<file path="src/rtl/sc_ctrl_pkg.sv">
// Shared types and reset constants for the SC decoder status controller.
package sc_ctrl_pkg;

    typedef enum logic [1:0] {
        StIdle,
        StBusy,
        StDone
    } ctrl_state_e;

    // Flushed delay-line entries hold bit 0 of the deepest stage (N-1).
    localparam int unsigned RstBit = 0;

    function automatic int unsigned rst_stage(input int unsigned n);
        return (n > 0) ? n - 1 : 0;
    endfunction

endpackage

</file>
<file path="src/rtl/sc_index_delay.sv">
// PIPE_DEPTH-deep shift register for the {valid, stage, bit} schedule stream,
// aligning the scheduler indices with the datapath output.
module sc_index_delay
    import sc_ctrl_pkg::*;
#(
    parameter int unsigned N          = 3,
    parameter int unsigned STAGE_W    = 2,
    parameter int unsigned PIPE_DEPTH = 2
) (
    input  logic               clk,
    input  logic               rst,
    input  logic               flush,
    input  logic               in_valid,
    input  logic [STAGE_W-1:0] in_stage,
    input  logic [N-1:0]       in_bit,
    output logic               out_valid,
    output logic [STAGE_W-1:0] out_stage,
    output logic [N-1:0]       out_bit
);

    localparam logic [STAGE_W-1:0] RstStageVal = STAGE_W'(rst_stage(N));
    localparam logic [N-1:0]       RstBitVal   = N'(RstBit);

    logic               vld_q [PIPE_DEPTH];
    logic [STAGE_W-1:0] stg_q [PIPE_DEPTH];
    logic [N-1:0]       bit_q [PIPE_DEPTH];

    // Shift the index stream by one stage per cycle; reset and flush clear it.
    always_ff @(posedge clk) begin
        if (rst || flush) begin
            for (int i = 0; i < PIPE_DEPTH; i++) begin
                vld_q[i] <= 1'b0;
                stg_q[i] <= RstStageVal;
                bit_q[i] <= RstBitVal;
            end
        end else begin
            vld_q[0] <= in_valid;
            stg_q[0] <= in_stage;
            bit_q[0] <= in_bit;
            for (int i = 1; i < PIPE_DEPTH; i++) begin
                vld_q[i] <= vld_q[i-1];
                stg_q[i] <= stg_q[i-1];
                bit_q[i] <= bit_q[i-1];
            end
        end
    end

    assign out_valid = vld_q[PIPE_DEPTH-1];
    assign out_stage = stg_q[PIPE_DEPTH-1];
    assign out_bit   = bit_q[PIPE_DEPTH-1];

endmodule

</file>
<file path="src/rtl/sc_status_controller.sv">
// Status controller for the semi-parallel SC decoder: frame FSM, one-deep
// start queue, abort, overrun flag and completed-frame counter.
module sc_status_controller
    import sc_ctrl_pkg::*;
#(
    parameter int unsigned N          = 3,
    parameter int unsigned STAGE_W    = (N > 1) ? $clog2(N) : 1,
    parameter int unsigned PIPE_DEPTH = 2,
    parameter int unsigned FRAME_ID_W = 4
) (
    input  logic                  clk,
    input  logic                  rst,
    input  logic                  en,
    input  logic                  abort,
    input  logic                  idx_valid,
    input  logic [STAGE_W-1:0]    stage_index,
    input  logic [N-1:0]          bit_index,
    output logic                  decoder_busy,
    output logic                  decoder_done,
    output logic                  data_valid,
    output logic [FRAME_ID_W-1:0] frame_id,
    output logic                  start_pending,
    output logic                  overrun
);

    localparam logic [N-1:0] LastBit = '1;

    ctrl_state_e           state_q, state_d;
    logic                  pending_q, pending_d;
    logic                  overrun_q, overrun_d;
    logic [FRAME_ID_W-1:0] fid_q, fid_d;

    logic               d_valid;
    logic [STAGE_W-1:0] d_stage;
    logic [N-1:0]       d_bit;
    logic               last;

    sc_index_delay #(
        .N          (N),
        .STAGE_W    (STAGE_W),
        .PIPE_DEPTH (PIPE_DEPTH)
    ) u_index_delay (
        .clk       (clk),
        .rst       (rst),
        .flush     (abort),
        .in_valid  (idx_valid),
        .in_stage  (stage_index),
        .in_bit    (bit_index),
        .out_valid (d_valid),
        .out_stage (d_stage),
        .out_bit   (d_bit)
    );

    assign data_valid = d_valid && (d_stage == '0);
    assign last       = data_valid && (d_bit == LastBit);

    // Next state, start queue, overrun and frame counter; abort beats last beats en.
    always_comb begin
        state_d   = state_q;
        pending_d = pending_q;
        overrun_d = 1'b0;
        fid_d     = fid_q;
        unique case (state_q)
            StIdle: begin
                if (!abort && en) begin
                    state_d = StBusy;
                end
            end
            StBusy: begin
                if (abort) begin
                    state_d   = StIdle;
                    pending_d = 1'b0;
                end else begin
                    if (last) begin
                        state_d = StDone;
                        fid_d   = fid_q + 1'b1;
                    end
                    // A start arriving with last still queues for the next frame.
                    if (en) begin
                        if (!pending_q) begin
                            pending_d = 1'b1;
                        end else begin
                            overrun_d = 1'b1;
                        end
                    end
                end
            end
            StDone: begin
                pending_d = 1'b0;
                if (abort) begin
                    state_d = StIdle;
                end else if (pending_q || en) begin
                    state_d = StBusy;
                end else begin
                    state_d = StIdle;
                end
            end
            default: begin
                state_d = StIdle;
            end
        endcase
    end

    // Control state registers.
    always_ff @(posedge clk) begin
        if (rst) begin
            state_q   <= StIdle;
            pending_q <= 1'b0;
            overrun_q <= 1'b0;
            fid_q     <= '0;
        end else begin
            state_q   <= state_d;
            pending_q <= pending_d;
            overrun_q <= overrun_d;
            fid_q     <= fid_d;
        end
    end

    assign decoder_busy  = (state_q == StBusy);
    assign decoder_done  = (state_q == StDone);
    assign frame_id      = fid_q;
    assign start_pending = pending_q;
    assign overrun       = overrun_q;

endmodule

</file>
<file path="config.mk">
export PLATFORM = asap7
export DESIGN_NAME = sc_status_controller
export DESIGN_NICKNAME = d
export VERILOG_FILES = /design/src/rtl/sc_ctrl_pkg.sv /design/src/rtl/sc_index_delay.sv /design/src/rtl/sc_status_controller.sv
export SDC_FILE = /design/constraint.sdc
export NUM_CORES = 1
export LEC_CHECK = 0
export BUFFER_PORTS_ARGS = -buffer_cell BUFx2_ASAP7_75t_R
export CAP_MARGIN = 10
export CORE_ASPECT_RATIO = 0.7
export CORE_MARGIN = 1.2
export CORE_UTILIZATION = 45
export CORNER = BC
export DETAILED_ROUTE_END_ITERATION = 8
export PLACE_DENSITY = 0.72
export SYNTH_ARGS = -nofsm -noshare
export SYNTH_HDL_FRONTEND = slang
export SYNTH_SLANG_ARGS = --single-unit
</file>
<file path="constraint.sdc">
# times in ps, capacitances in fF
create_clock -name clk -period 180 [get_ports clk]
set_clock_uncertainty 15 [all_clocks]
set_input_delay 0 -clock clk [delete_from_list [all_inputs] [get_ports clk]]
set_output_delay 0 -clock clk [all_outputs]
set_load 2 [all_outputs]
</file>
==> out/summary.md, run 1 <==
The total number of H-tree levels came out at 1. Setup repair after global routing left no endpoint under its margin. Internal power comes to 226 µW.

The worst path setup slack after routing was 5.63 ps; the total chip power was 293 µW. In the final layout, the share of cells above drive strength 1 is 56.2%. The via count of the first global-routing pass was 880. Once the floorplan was initialized, standard cells occupied 50.1% of the core.

The run gives 0 as the total congestion overflow after global routing. The tools report the cell area after synthesis as 11.1 µm². The logs give 66.8 µW for the switching component of the power and 353 µm for the global-route wire length before repair.

Of all nets on the critical path, the largest fanout is 10. The tools report the distinct cell type count after synthesis as 20. Combinational logic burns 11.3% of the power.

The type of the tightest min-delay check is in -> reg. Static timing analysis puts the maximum clock frequency at 5.74 GHz. Max-cap violations in this run came to 0. CTS buffer count: 3. A synthesized cell averages 0.136 µm². The wire-length estimate of the detail-placed layout is 135 µm. During I/O placement, the number of pins put on the boundary was 19.

Commonest non-fill, non-tap cell in the layout: BUFx2. After detailed routing, the number of remaining DRC violations is 0. The count of filler cells inserted in the layout is 109, and the die span in x is 8.35 µm. Sequential elements use 52.4% of the synthesized area. Clock-pin slew was measured on the worst setup and hold paths at 25 ps.

The post-layout minimum cycle time works out to 174 ps. The logs give 0 for the count of antenna-violating nets left after detailed routing and 82 for the number of cells produced by synthesis. The required time of the critical path was 193 ps.

Dividing the final minimum period by the clock period gives 96.9%. The repair_antennas step left the layout with diodes totalling 0. The die is 6.56 µm tall. The relative max-transition margin was 84.5%; the count of final setup violators was 0.

The tools report the combined flip-flop and latch cell area as 5.83 µm². For the utilization of the core after routing, the log shows 71.8%. Total setup buffers inserted after CTS: 0. In this run the tool buffered the top-level ports with 18 buffer cells. In this run, the clock network consumes 30.0% of the power. After clock tree synthesis, the repair step resized 0 gates. The worst setup slack after placement was 15.8 ps. Data on the critical path arrives at its endpoint at 187 ps. The first detailed-routing pass took 4 iterations. Sequential cells account for 58.8% of the total power.

The routed wire length per instance is 1.25 µm, and the weighted congestion at the end of routability-driven global placement is 0.514. After routing the design area is 16.0 µm². The count of pins over their slew limit came out at 0. After routing, the total negative slack on setup checks comes to 0 ps. After detailed routing, the number of vias per cell comes to 5.34. The standard cell area after detailed placement is 13.2 µm², and the pin count of the biggest net entering global routing is 12. The post-synthesis sequential element count is 20. The run gives 1 as the number of warnings printed during yosys synthesis. For the pin with the worst max-slew slack, the measured transition is 49.6 ps. The tree is rooted in a BUFx2. For this block, the initial DRC count from the detailed router was 6. The switching share of power came out at 22.8%. VDD sags by at most 0.00868 V. The ratio of total power to cell area works out to 18400 nW/µm².

The startpoint type of the worst setup path was a flip-flop. The top cell types in the final layout, fill and taps aside, are 54 x BUFx2, 20 x DFFHQNx1, 13 x INVx1, 10 x AND2x2, 7 x NOR2x1. In this run the core area contains 14 standard-cell rows. The later-pin clock latency in the skew report is 35 ps, and the core footprint is 22.2 µm². The run gives 9.98 nW as the static power due to leakage. STA classifies the critical path endpoint as a flip-flop. The die footprint is 54.8 µm², and the number of nets in the finished design is 148. The number of nets in the synthesized netlist is 92. For the total global-route track usage, the log shows 5.30%. The setup path with the least slack is of type reg -> reg. In this run the deepest clock path goes through 2 buffers. The run gives 4.24 µm² as the multi-input combinational cell area.

The count of clock tree sinks is 20, and the final wirelength is 207 µm. TritonCTS built the clock tree. The post-cts hold buffer count came out at 33. Number of hold-slack violations in the final timing report: 0. Summing over every cut layer, the via total after detailed routing is 881. The area growth from synthesis to layout is 43.5%. The run finished with clean final reports.
[worst max-delay path, stage by stage, from the launching register on]
cell,delay [ps]
DFFHQNx1,38
OR3x1,21
OR4x1,29
BUFx6f,17
OR3x1,23
AOI21x1,9
BUFx2,14
[logic make-up after synthesis]
logic type	share of synthesized area [%]
AND/OR/NAND/NOR	25.4
buffers and inverters	9.55
flip-flops	52.4
AO/OA/AOI/OAI	12.7
[sequential cells by signal (all words and copies together), names as in the netlist]
name,cells
u_index_delay.bit_q,6
u_index_delay.vld_q,2
u_index_delay.stg_q,4
frame_id,4
start_pending,1
overrun,1
state_q,2
[synth_stat cells, drive strengths merged]
cell type	n	area (µm²)
AND2	10	0.875
AND3	1	0.0875
AND4	1	0.102
AO21	3	0.262
AOI21	1	0.117
BUF	4	0.437
DFFHQN	20	5.83
INV	14	0.627
NAND2	1	0.0875
NOR2	7	0.612
OA21	1	0.102
OA211	4	0.467
OAI21	4	0.467
OR2	1	0.0875
OR3	5	0.452
OR4	4	0.408
OR5	1	0.117
[power groups by stage]
stage          clock [mW]  sequential [mW]  combinational, mW
6_report           0.0879            0.172             0.0330
5_1_grt            0.0923            0.173             0.0347
4_1_cts            0.0889            0.172             0.0324
3_5_place_dp            0            0.179             0.0187
3_3_place_gp            0            0.179             0.0186
2_1_floorplan           0            0.178             0.0146
[per-layer routing]
layer / wire length (µm) / track usage (%) / share of wire, %
M2: 76 / 10.4 / 37
M7: 0 / 0 / 0
M3: 96 / 9.68 / 46
M5: 14 / 2.73 / 6.8
M4: 20 / 3.44 / 9.7
M6: 0 / 0 / 0
[through the flow]
stage,hold slack (ps),instances
finish,3.69,165
global route,3.81,165
CTS,2.70,165
detailed placement,-3.02,128
global placement,-3.22,128
floorplan,-20.3,82
[final cells by class]
class	instances	area share (%)
well taps	28	5.11
inverters	14	3.92
flip-flops and latches	20	36.5
repair buffers	55	25.8
clock buffers	4	2.10
multi-input cells	44	26.6
[final timing paths]
path,slack [ps],startpoint,depth (start not counted),end
max,6,u_index_delay.bit_q[0][4]$_SDFF_PP0_,6,frame_id[3]$_SDFFE_PP0P_
min,4,stage_index[1],5,u_index_delay.stg_q[0][1]$_SDFF_PP1_
max reg2reg,6,u_index_delay.bit_q[0][4]$_SDFF_PP0_,6,frame_id[3]$_SDFFE_PP0P_
min reg2reg,16,u_index_delay.stg_q[0][1]$_SDFF_PP1_,1,u_index_delay.stg_q[0][3]$_SDFF_PP1_
(Power assumes the default switching activity.)
==> run 2, diff against run 1 <==
- CORE_MARGIN: 1.2 -> default
==> run 2 against run 1 <==
Core utilization fell by 5.7 points. Fmax barely moved. Critical path depth fell by 2. Via count fell by 4.1%. Wire length fell by 7.7%. Power fell by 5.7%. Sequential share of layout area rose by 0.51 points. Non-clock buffer count fell by 1. Global-route usage rose by 0.27 points. Design area fell by 1.4%. Largest cell class unchanged. Largest power group unchanged.
==> out/summary.md, run 2 (synthesized netlist as in run 1, its figures left out) <==
The tools report the startpoint of the lowest-slack hold path as stage_index[1]. The post-route worst hold slack was 4.32 ps (+0.636 ps). The run gives 2 (-2) as the detailed-router iteration count before antenna repair. The min-delay analysis places its worst path in the category in -> reg. The post-detailed-placement half-perimeter wirelength was 131 µm (-3.0%); the sum of buffers and inverters on the critical path was 0 (-2). The tools report the total instance count after detailed placement as 128 (unchanged).

The library cells used most frequently in the layout, excluding fill and tap cells, are 55 x BUFx2, 20 x DFFHQNx1, 13 x INVx1, 10 x AND2x2, 7 x NOR2x1. For the number of violations of the max-capacitance limit, the log shows 0 (unchanged). The portion of total power attributed to the clock network came out at 25.6% (-4.4 points).

The library cell used most frequently in the layout, excluding fill and tap cells, is BUFx2. Total number of H-tree levels: 1 (unchanged). The combinational group share of total power came out at 12.1% (+0.8 points).

The count of filler cells inserted in the layout was 126 (+16%); the post-route DRC violation count was 0 (unchanged). The critical path goes through OR3x1 -> OR4x1 -> OR3x1 -> AOI21x1. The run gives 2 (unchanged) as the maximum number of buffers from clock root to sink. Number of standard cells in the final layout excluding fillers: 165 (unchanged). Routed wire length per instance: 1.16 µm (-7.7%). The post-layout minimum cycle time is 174 ps (+0.0313 ps), and the switching share of power is 22.6% (-0.13 points). The cell type with the highest occurrence count on the critical path was OR3x1. The number of rows in the core area is 15 (+1), and the relative max-transition margin is 80.1% (-4.4 points).

Setup repair after global routing left no endpoint under its margin. The ratio of total power to cell area was 17500 nW/µm² (-4.4%). The type of the worst setup path is reg -> reg. The final wirelength is 191 µm (-7.7%), and the required time of the critical path is 190 ps (-3 ps). Broken down by cell family, the worst path's largest delay share belongs to simple AND/OR/NAND/NOR gates. The worst vdd rail ir drop was 0.0121 V (+40%).

For the number of hold-slack violations in the final timing report, the log shows 0 (unchanged). The number of port buffers came out at 18 (unchanged). The internal power summed over all cells came out at 214 µW (-5.5%).

The delay contributed by the slowest stage of the critical path was 51 ps (+13 ps); the area added between synthesis and finish was 41.5%. The tools report the number of nets in the finished design as 147 (-0.68%). The count of final setup violators is 0 (unchanged), and the final worst-path cycle share is 96.9% (about the same).

The die span in x is 7.95 µm (-4.8%), and the via density per instance is 5.12 (-4.1%). Largest driver fanout on the critical path: 10 (unchanged). The kind of end point of the critical path was a flip-flop.

The routed via count was 845 (-4.1%); the maximum clock frequency was 5.73 GHz (about the same). The flow ran to the end, and the final reports show no timing, DRC or antenna violations. The clock-pin slew on the worst setup and hold paths is 23 ps (-2 ps), and the number of flip-flops under the largest register name is 6 (unchanged).

The total congestion overflow after global routing is 0 (unchanged), and the core footprint is 23.8 µm² (+7.1%). Count of clock tree sinks: 20 (unchanged). Switching component of the power: 62.6 µW (-6.2%). The worst setup path startpoint was u_index_delay.bit_q[0][4]$_SDFF_PP0_. The share of final-layout standard cells stronger than drive strength 1 is 55.6% (-0.65 points). The logs give 3 (unchanged) for the CTS buffer count and 17 (+11) for the DRC violation total after the first TritonRoute iteration. For the multi-input combinational cell area, the log shows 4.24 µm² (unchanged). The via count of the first global-routing pass was 824 (-6.4%). The global-route wire length before repair came out at 323 µm (-8.5%).

The run gives 62.3% (+3.5 points) as the sequential group share of total power. The vertical die dimension was 6.16 µm (-6.1%); the combined flip-flop and latch cell area was 5.83 µm² (unchanged). The top-level I/O count was 19 (unchanged); the worst endpoint data arrival time was 184 ps (-3 ps).

Pin count of the biggest net entering global routing: 11 (-1). The run gives 0.483 (-6.0%) as the weighted congestion at the end of routability-driven global placement. The worst setup path is launched from a flip-flop. For the total of cells resized after clock tree synthesis, the log shows 0 (unchanged). TritonCTS built the clock tree.

For this design, the slowest cell found on the critical path is OR4x1. The static power due to leakage was 9.44 nW (-5.4%). The count of pins over their slew limit is 0 (unchanged). The logs give 0 (unchanged) for the count of antenna-violating nets left after detailed routing and 46.7% (-3.3 points) for the starting density of the core.

The slew at the pin closest to its max-slew limit came out at 63.6 ps (+14.0 ps). The tree is rooted in a BUFx2. The startpoint identified for the worst register-to-register timing path is u_index_delay.bit_q[0][4]$_SDFF_PP0_. Number of antenna cells inserted: 0 (unchanged). Largest register by flop count: u_index_delay.bit_q. The logs give 49.0 µm² (-11%) for the die footprint and 0 ps (unchanged) for the final total negative setup slack. Total global-route track usage: 5.57% (+0.27 points). The later-pin clock latency in the skew report came out at 34 ps (about the same).
run 2: changes by cell type in the layout (fill, tap and decap cells not counted):
cell / previous run / this run
BUFx3: 3 / 2
BUFx4f: 1 / 0
BUFx2: 54 / 55
BUFx6f: 1 / 0
run 2: path summary, 6_finish.rpt:
path | endpoint | slack [ps] | cells past startpoint
worst min-delay path | u_index_delay.stg_q[0][1]$_SDFF_PP1_ | 4 | 5
worst max-delay path | frame_id[3]$_SDFFE_PP0P_ | 6 | 4
worst min register to register | u_index_delay.bit_q[0][5]$_SDFF_PP0_ | 17 | 1
worst max register to register | frame_id[3]$_SDFFE_PP0P_ | 6 | 4
run 2: final cells by class:
type	count	area share, %
Timing Repair Buffer	54	25.2
Multi-Input combinational cell	44	26.9
Clock buffer	3	1.39
Sequential cell	20	37.0
Inverter	14	3.98
Tap cell	30	5.55
run 2: metrics by stage:
step	utilization, %	worst slack, ps	cell area [µm²]	power, mW
floorplan	-	19.1	11.1	0.193
global placement	54.8	8.65	13.1	0.197
detailed placement	54.8	6.13	13.1	0.198
CTS	66.1	6.90	15.8	0.277
global route	66.1	1.42	15.8	0.282
finish	66.1	5.60	15.8	0.277
run 2: power by group through the flow:
| stage | combinational [mW] | clock, mW | sequential, mW |
|---|---|---|---|
| 2_1_floorplan | 0.0146 | 0 | 0.178 |
| 3_3_place_gp | 0.0185 | 0 | 0.179 |
| 3_5_place_dp | 0.0187 | 0 | 0.179 |
| 4_1_cts | 0.0333 | 0.0712 | 0.172 |
| 5_1_grt | 0.0351 | 0.0748 | 0.172 |
| 6_report | 0.0336 | 0.0708 | 0.172 |
run 2: repair_timing:
action                     in CTS  in global routing
setup endpoints to repair       0                  0
hold buffers                   34                  0
setup buffers                   0                  0
hold endpoints to repair       20                  0
run 2: worst reg2reg max path, delay by kind of cell, from the launching register on:
kind / cells / stage delay, ps
AND/OR/NAND/NOR: 3 / 104
flip-flops: 1 / 38
AO/OA/AOI/OAI: 1 / 9
run 2: per-layer routing:
metal  global-route usage (%)  up-vias  wire length [µm]
M1                          -      370                 -
M2                       11.6      429                80
M3                       10.1       35                84
M4                       3.56       11                19
M5                       2.36        0                 7
M6                          0        0                 0
M7                          0        -                 0
==> run 3, diff against run 2 <==
- SYNTH_HIERARCHICAL: default -> 1
- SYNTH_MINIMUM_KEEP_SIZE: default -> 0
==> run 3 against run 2 <==
Combinational power up 5%. Clock power is 2% lower. Critical endpoint is now overrun$_SDFF_PP0_. Critical path type unchanged. Worst hold slack worse by 2.2 ps.
==> out/summary.md, run 3 <==
The logs give 87.1% (+7.0 points) for the relative max-transition margin and 5.61% (+0.034 points) for the total global-route track usage. The tools report the routed length on M2 as 73 µm (-8.8%). For the number of rows in the core area, the log shows 15 (unchanged).

The share of final-layout standard cells stronger than drive strength 1 was 57.2% (+1.7 points). The combinational family with the most area after synthesis is simple AND/OR/NAND/NOR gates. The final worst-path cycle share is 88.4% (-8.5 points), and the maximum number of buffers from clock root to sink is 2 (unchanged).

The static power due to leakage was 9.85 nW (+4.4%); the post-route DRC violation count was 0 (unchanged). The total M4 wirelength after detailed routing is 23 µm (+21%). The weighted congestion at the end of routability-driven global placement was 0.509 (+5.4%); the post-cts hold buffer count was 34 (unchanged). The worst setup path startpoint is state_q[0]$_SDFFE_PP0P_. For the worst endpoint data arrival time, the log shows 171 ps (-14 ps). By area the synthesized netlist is led by DFFHQNx1 48%, INVx1 6.1%, NOR2x2 6.0%. The post-synthesis sequential element count is 20 (unchanged), and the later-pin clock latency in the skew report is 33 ps (about the same). The tightest min-delay check is of the in -> reg type. For the final total negative setup slack, the log shows 0 ps (unchanged). TritonCTS built the clock tree. The tools report the count of clock tree sinks as 20 (unchanged). The run gives 33 (+32) as the number of warnings printed during yosys synthesis. The proportion of register bits with asynchronous set or reset after synthesis was 0% (unchanged). The tools report the total chip power as 278 µW (+0.34%). The simple-gate portion of the synthesized area works out to 29.5% (+4.1 points). Slew at the pin closest to its max-slew limit: 41.3 ps (-22.3 ps). The number of hold-slack violations in the final timing report is 0 (unchanged). The count of antenna-violating nets left after detailed routing was 0 (unchanged); the routed via count was 870 (+3.0%).

The kind of end point of the critical path is a flip-flop. Clock-pin slew on the worst setup and hold paths: 23 ps (about the same). The M3 wire length is 95 µm (+13%), and the number of antenna cells inserted is 0 (unchanged). The number of violations of the max-capacitance limit is 0 (unchanged), and the ratio of total power to cell area is 16900 nW/µm² (-3.9%).

The total congestion overflow after global routing is 0 (unchanged), and the sequential area share after synthesis is 48.1% (-4.2 points). The total of cells resized after clock tree synthesis is 0 (unchanged), and the largest driver fanout on the critical path is 7 (-3). The final wirelength was 205 µm (+7.3%); the number of flip-flops under the largest register name was 6 (unchanged). The area share of xor/xnor cells in the synthesized design was 0% (unchanged); the utilization of the core after routing was 66.0% (-0.093 points). The area fraction in compound gates after synthesis works out to 11.1% (-1.6 points). Cell area after synthesis: 12.1 µm² (+8.8%).

The worst setup slack after placement was 21.8 ps (+15.7 ps); the mean instance size in the synthesized netlist was 0.138 µm² (+1.4%). The combined flip-flop and latch cell area is 5.83 µm² (unchanged), and the die footprint is 52.0 µm² (+6.2%). The run gives 11 (unchanged) as the pin count of the biggest net entering global routing. Ranked by flip-flop count, first place goes to u_index_delay/bit_q. STA classifies the critical path startpoint as a flip-flop. The routed wire length per instance came out at 1.22 µm (+5.4%).

The number of port buffers was 18 (unchanged); the detailed-router iteration count before antenna repair was 4 (+2). The flow ran to the end, and the final reports show no timing, DRC or antenna violations. The worst vdd rail ir drop is 0.00368 V (-70%).

DFFHQNx1 takes more of the synthesized area than any other cell. The via density per instance is 5.18 (+1.1%). The run gives 98 (+6.5%) as the number of nets in the synthesized netlist. The via count of the first global-routing pass was 882 (+7.0%); the fraction of the mapped netlist area in adder cells was 0% (unchanged). The top-level I/O count came out at 19 (unchanged). For the distinct cell type count after synthesis, the log shows 22 (+10%). Start of the worst register-to-register path: state_q[0]$_SDFFE_PP0P_. Startpoint of the lowest-slack hold path: en. Core footprint: 24.9 µm² (+4.6%). Global-route wire length before repair: 357 µm (+11%). The die span in x was 8.20 µm (+3.2%).

The DRC violation total after the first TritonRoute iteration is 19 (+2), and the starting density of the core is 48.6% (+1.9 points). In the post-synthesis netlist, the cell with the most instances is DFFHQNx1. For the worst path setup slack after routing, the log shows 20.8 ps (+15.2 ps). By count the netlist is led by 20 x DFFHQNx1, 17 x INVx1, 8 x AND2x2. The tree is rooted in a BUFx2. The required time of the critical path is 192 ps (+2 ps), and the post-detailed-placement half-perimeter wirelength is 133 µm (+1.6%). In the layout the commonest cells are 55 x BUFx2, 20 x DFFHQNx1, 17 x INVx1, 8 x AND2x2.

Post-layout minimum cycle time: 159 ps (-15.2 ps). The count of filler cells inserted in the layout was 120 (-4.8%). The count of pins over their slew limit was 0 (unchanged).

Final non-filler cell area: 16.5 µm² (+4.4%). Total setup buffers inserted after CTS: 0 (unchanged). The portion of synthesized cell area occupied by the leading cell type was 48.1% (-4.2 points); the CTS buffer count was 3 (unchanged).

Multi-input combinational cell area: 4.91 µm² (+16%). The logs give 150 (+2.0%) for the number of nets in the finished design and 6.28 GHz (+9.6%) for the maximum clock frequency. The vertical die dimension is 6.34 µm (+2.9%). The type of the worst setup path was reg -> reg. The run gives 13.8 µm² (+5.4%) as the standard cell area after detailed placement. Number of cells produced by synthesis: 88 (+7.3%).

The count of final setup violators was 0 (unchanged); the area added between synthesis and finish was 35.9%. The run gives 1 (unchanged) as the total number of H-tree levels. Setup repair after global routing left no endpoint under its margin.

Leaving out fill and tap cells, the most frequent cell in the layout is BUFx2. The most used flip-flop cell after synthesis was DFFHQNx1.
run 3: changes by cell type in the layout (fill, tap and decap cells not counted), sizes merged, moves of 2 or more:
cell   previous run  this run
OAI21             4         2
OA21              1         4
AND2             10         8
AND3              1         5
INV              14        17
OR4               4         1
run 3: per-layer routing:
metal	track usage (%)	up-vias	part of all wire [%]
M1	-	377	-
M2	10.8	427	36
M3	10.8	50	46
M4	2.80	16	11
M5	3.32	0	6.3
M6	0	0	0
M7	0	-	0
run 3: stage by stage:
step / std cells / hold slack (ps)
2_1_floorplan: 88 / -19.7
3_3_place_gp: 131 / -0.396
3_5_place_dp: 131 / -0.342
4_1_cts: 168 / 0.716
5_1_grt: 168 / 1.73
6_report: 168 / 2.14
run 3: cell type report:
cell class                      count  area share (%)
Sequential cell                    20            35.4
Multi-Input combinational cell     45            29.8
Timing Repair Buffer               53            23.6
Tap cell                           30            5.31
Inverter                           17            4.52
Clock buffer                        3            1.33
run 3: worst paths after layout:
check / to / slack, ps / cells after the start
worst max-delay path: overrun$_SDFF_PP0_ / 21 / 4
worst min-delay path: overrun$_SDFF_PP0_ / 2 / 5
worst max register to register: overrun$_SDFF_PP0_ / 21 / 4
worst min register to register: u_index_delay/stg_q[0][3]$_SDFF_PP1_ / 17 / 1
run 3: critical path, stage by stage, from the launching register on:
cell	delay [ps]
DFFHQNx1	54
INVx1	19
AND2x2	21
AND5x1	30
BUFx2	14
run 3: cell families (layout without fill, tap and decap cells):
group                  after synthesis  after routing
DFF                                 20             20
and+or+nand+nor                     33             33
buffers and inverters               23             73
AOI/OAI and AO/OA                   12             12
run 3: power by group:
part | switching [mW] | internal [mW] | leakage [nW]
logic | 0.0144 | 0.0210 | 6.51
clock network | 0.0466 | 0.0229 | 0.130
registers | 0.00276 | 0.170 | 3.21
total | 0.0638 | 0.214 | 9.85
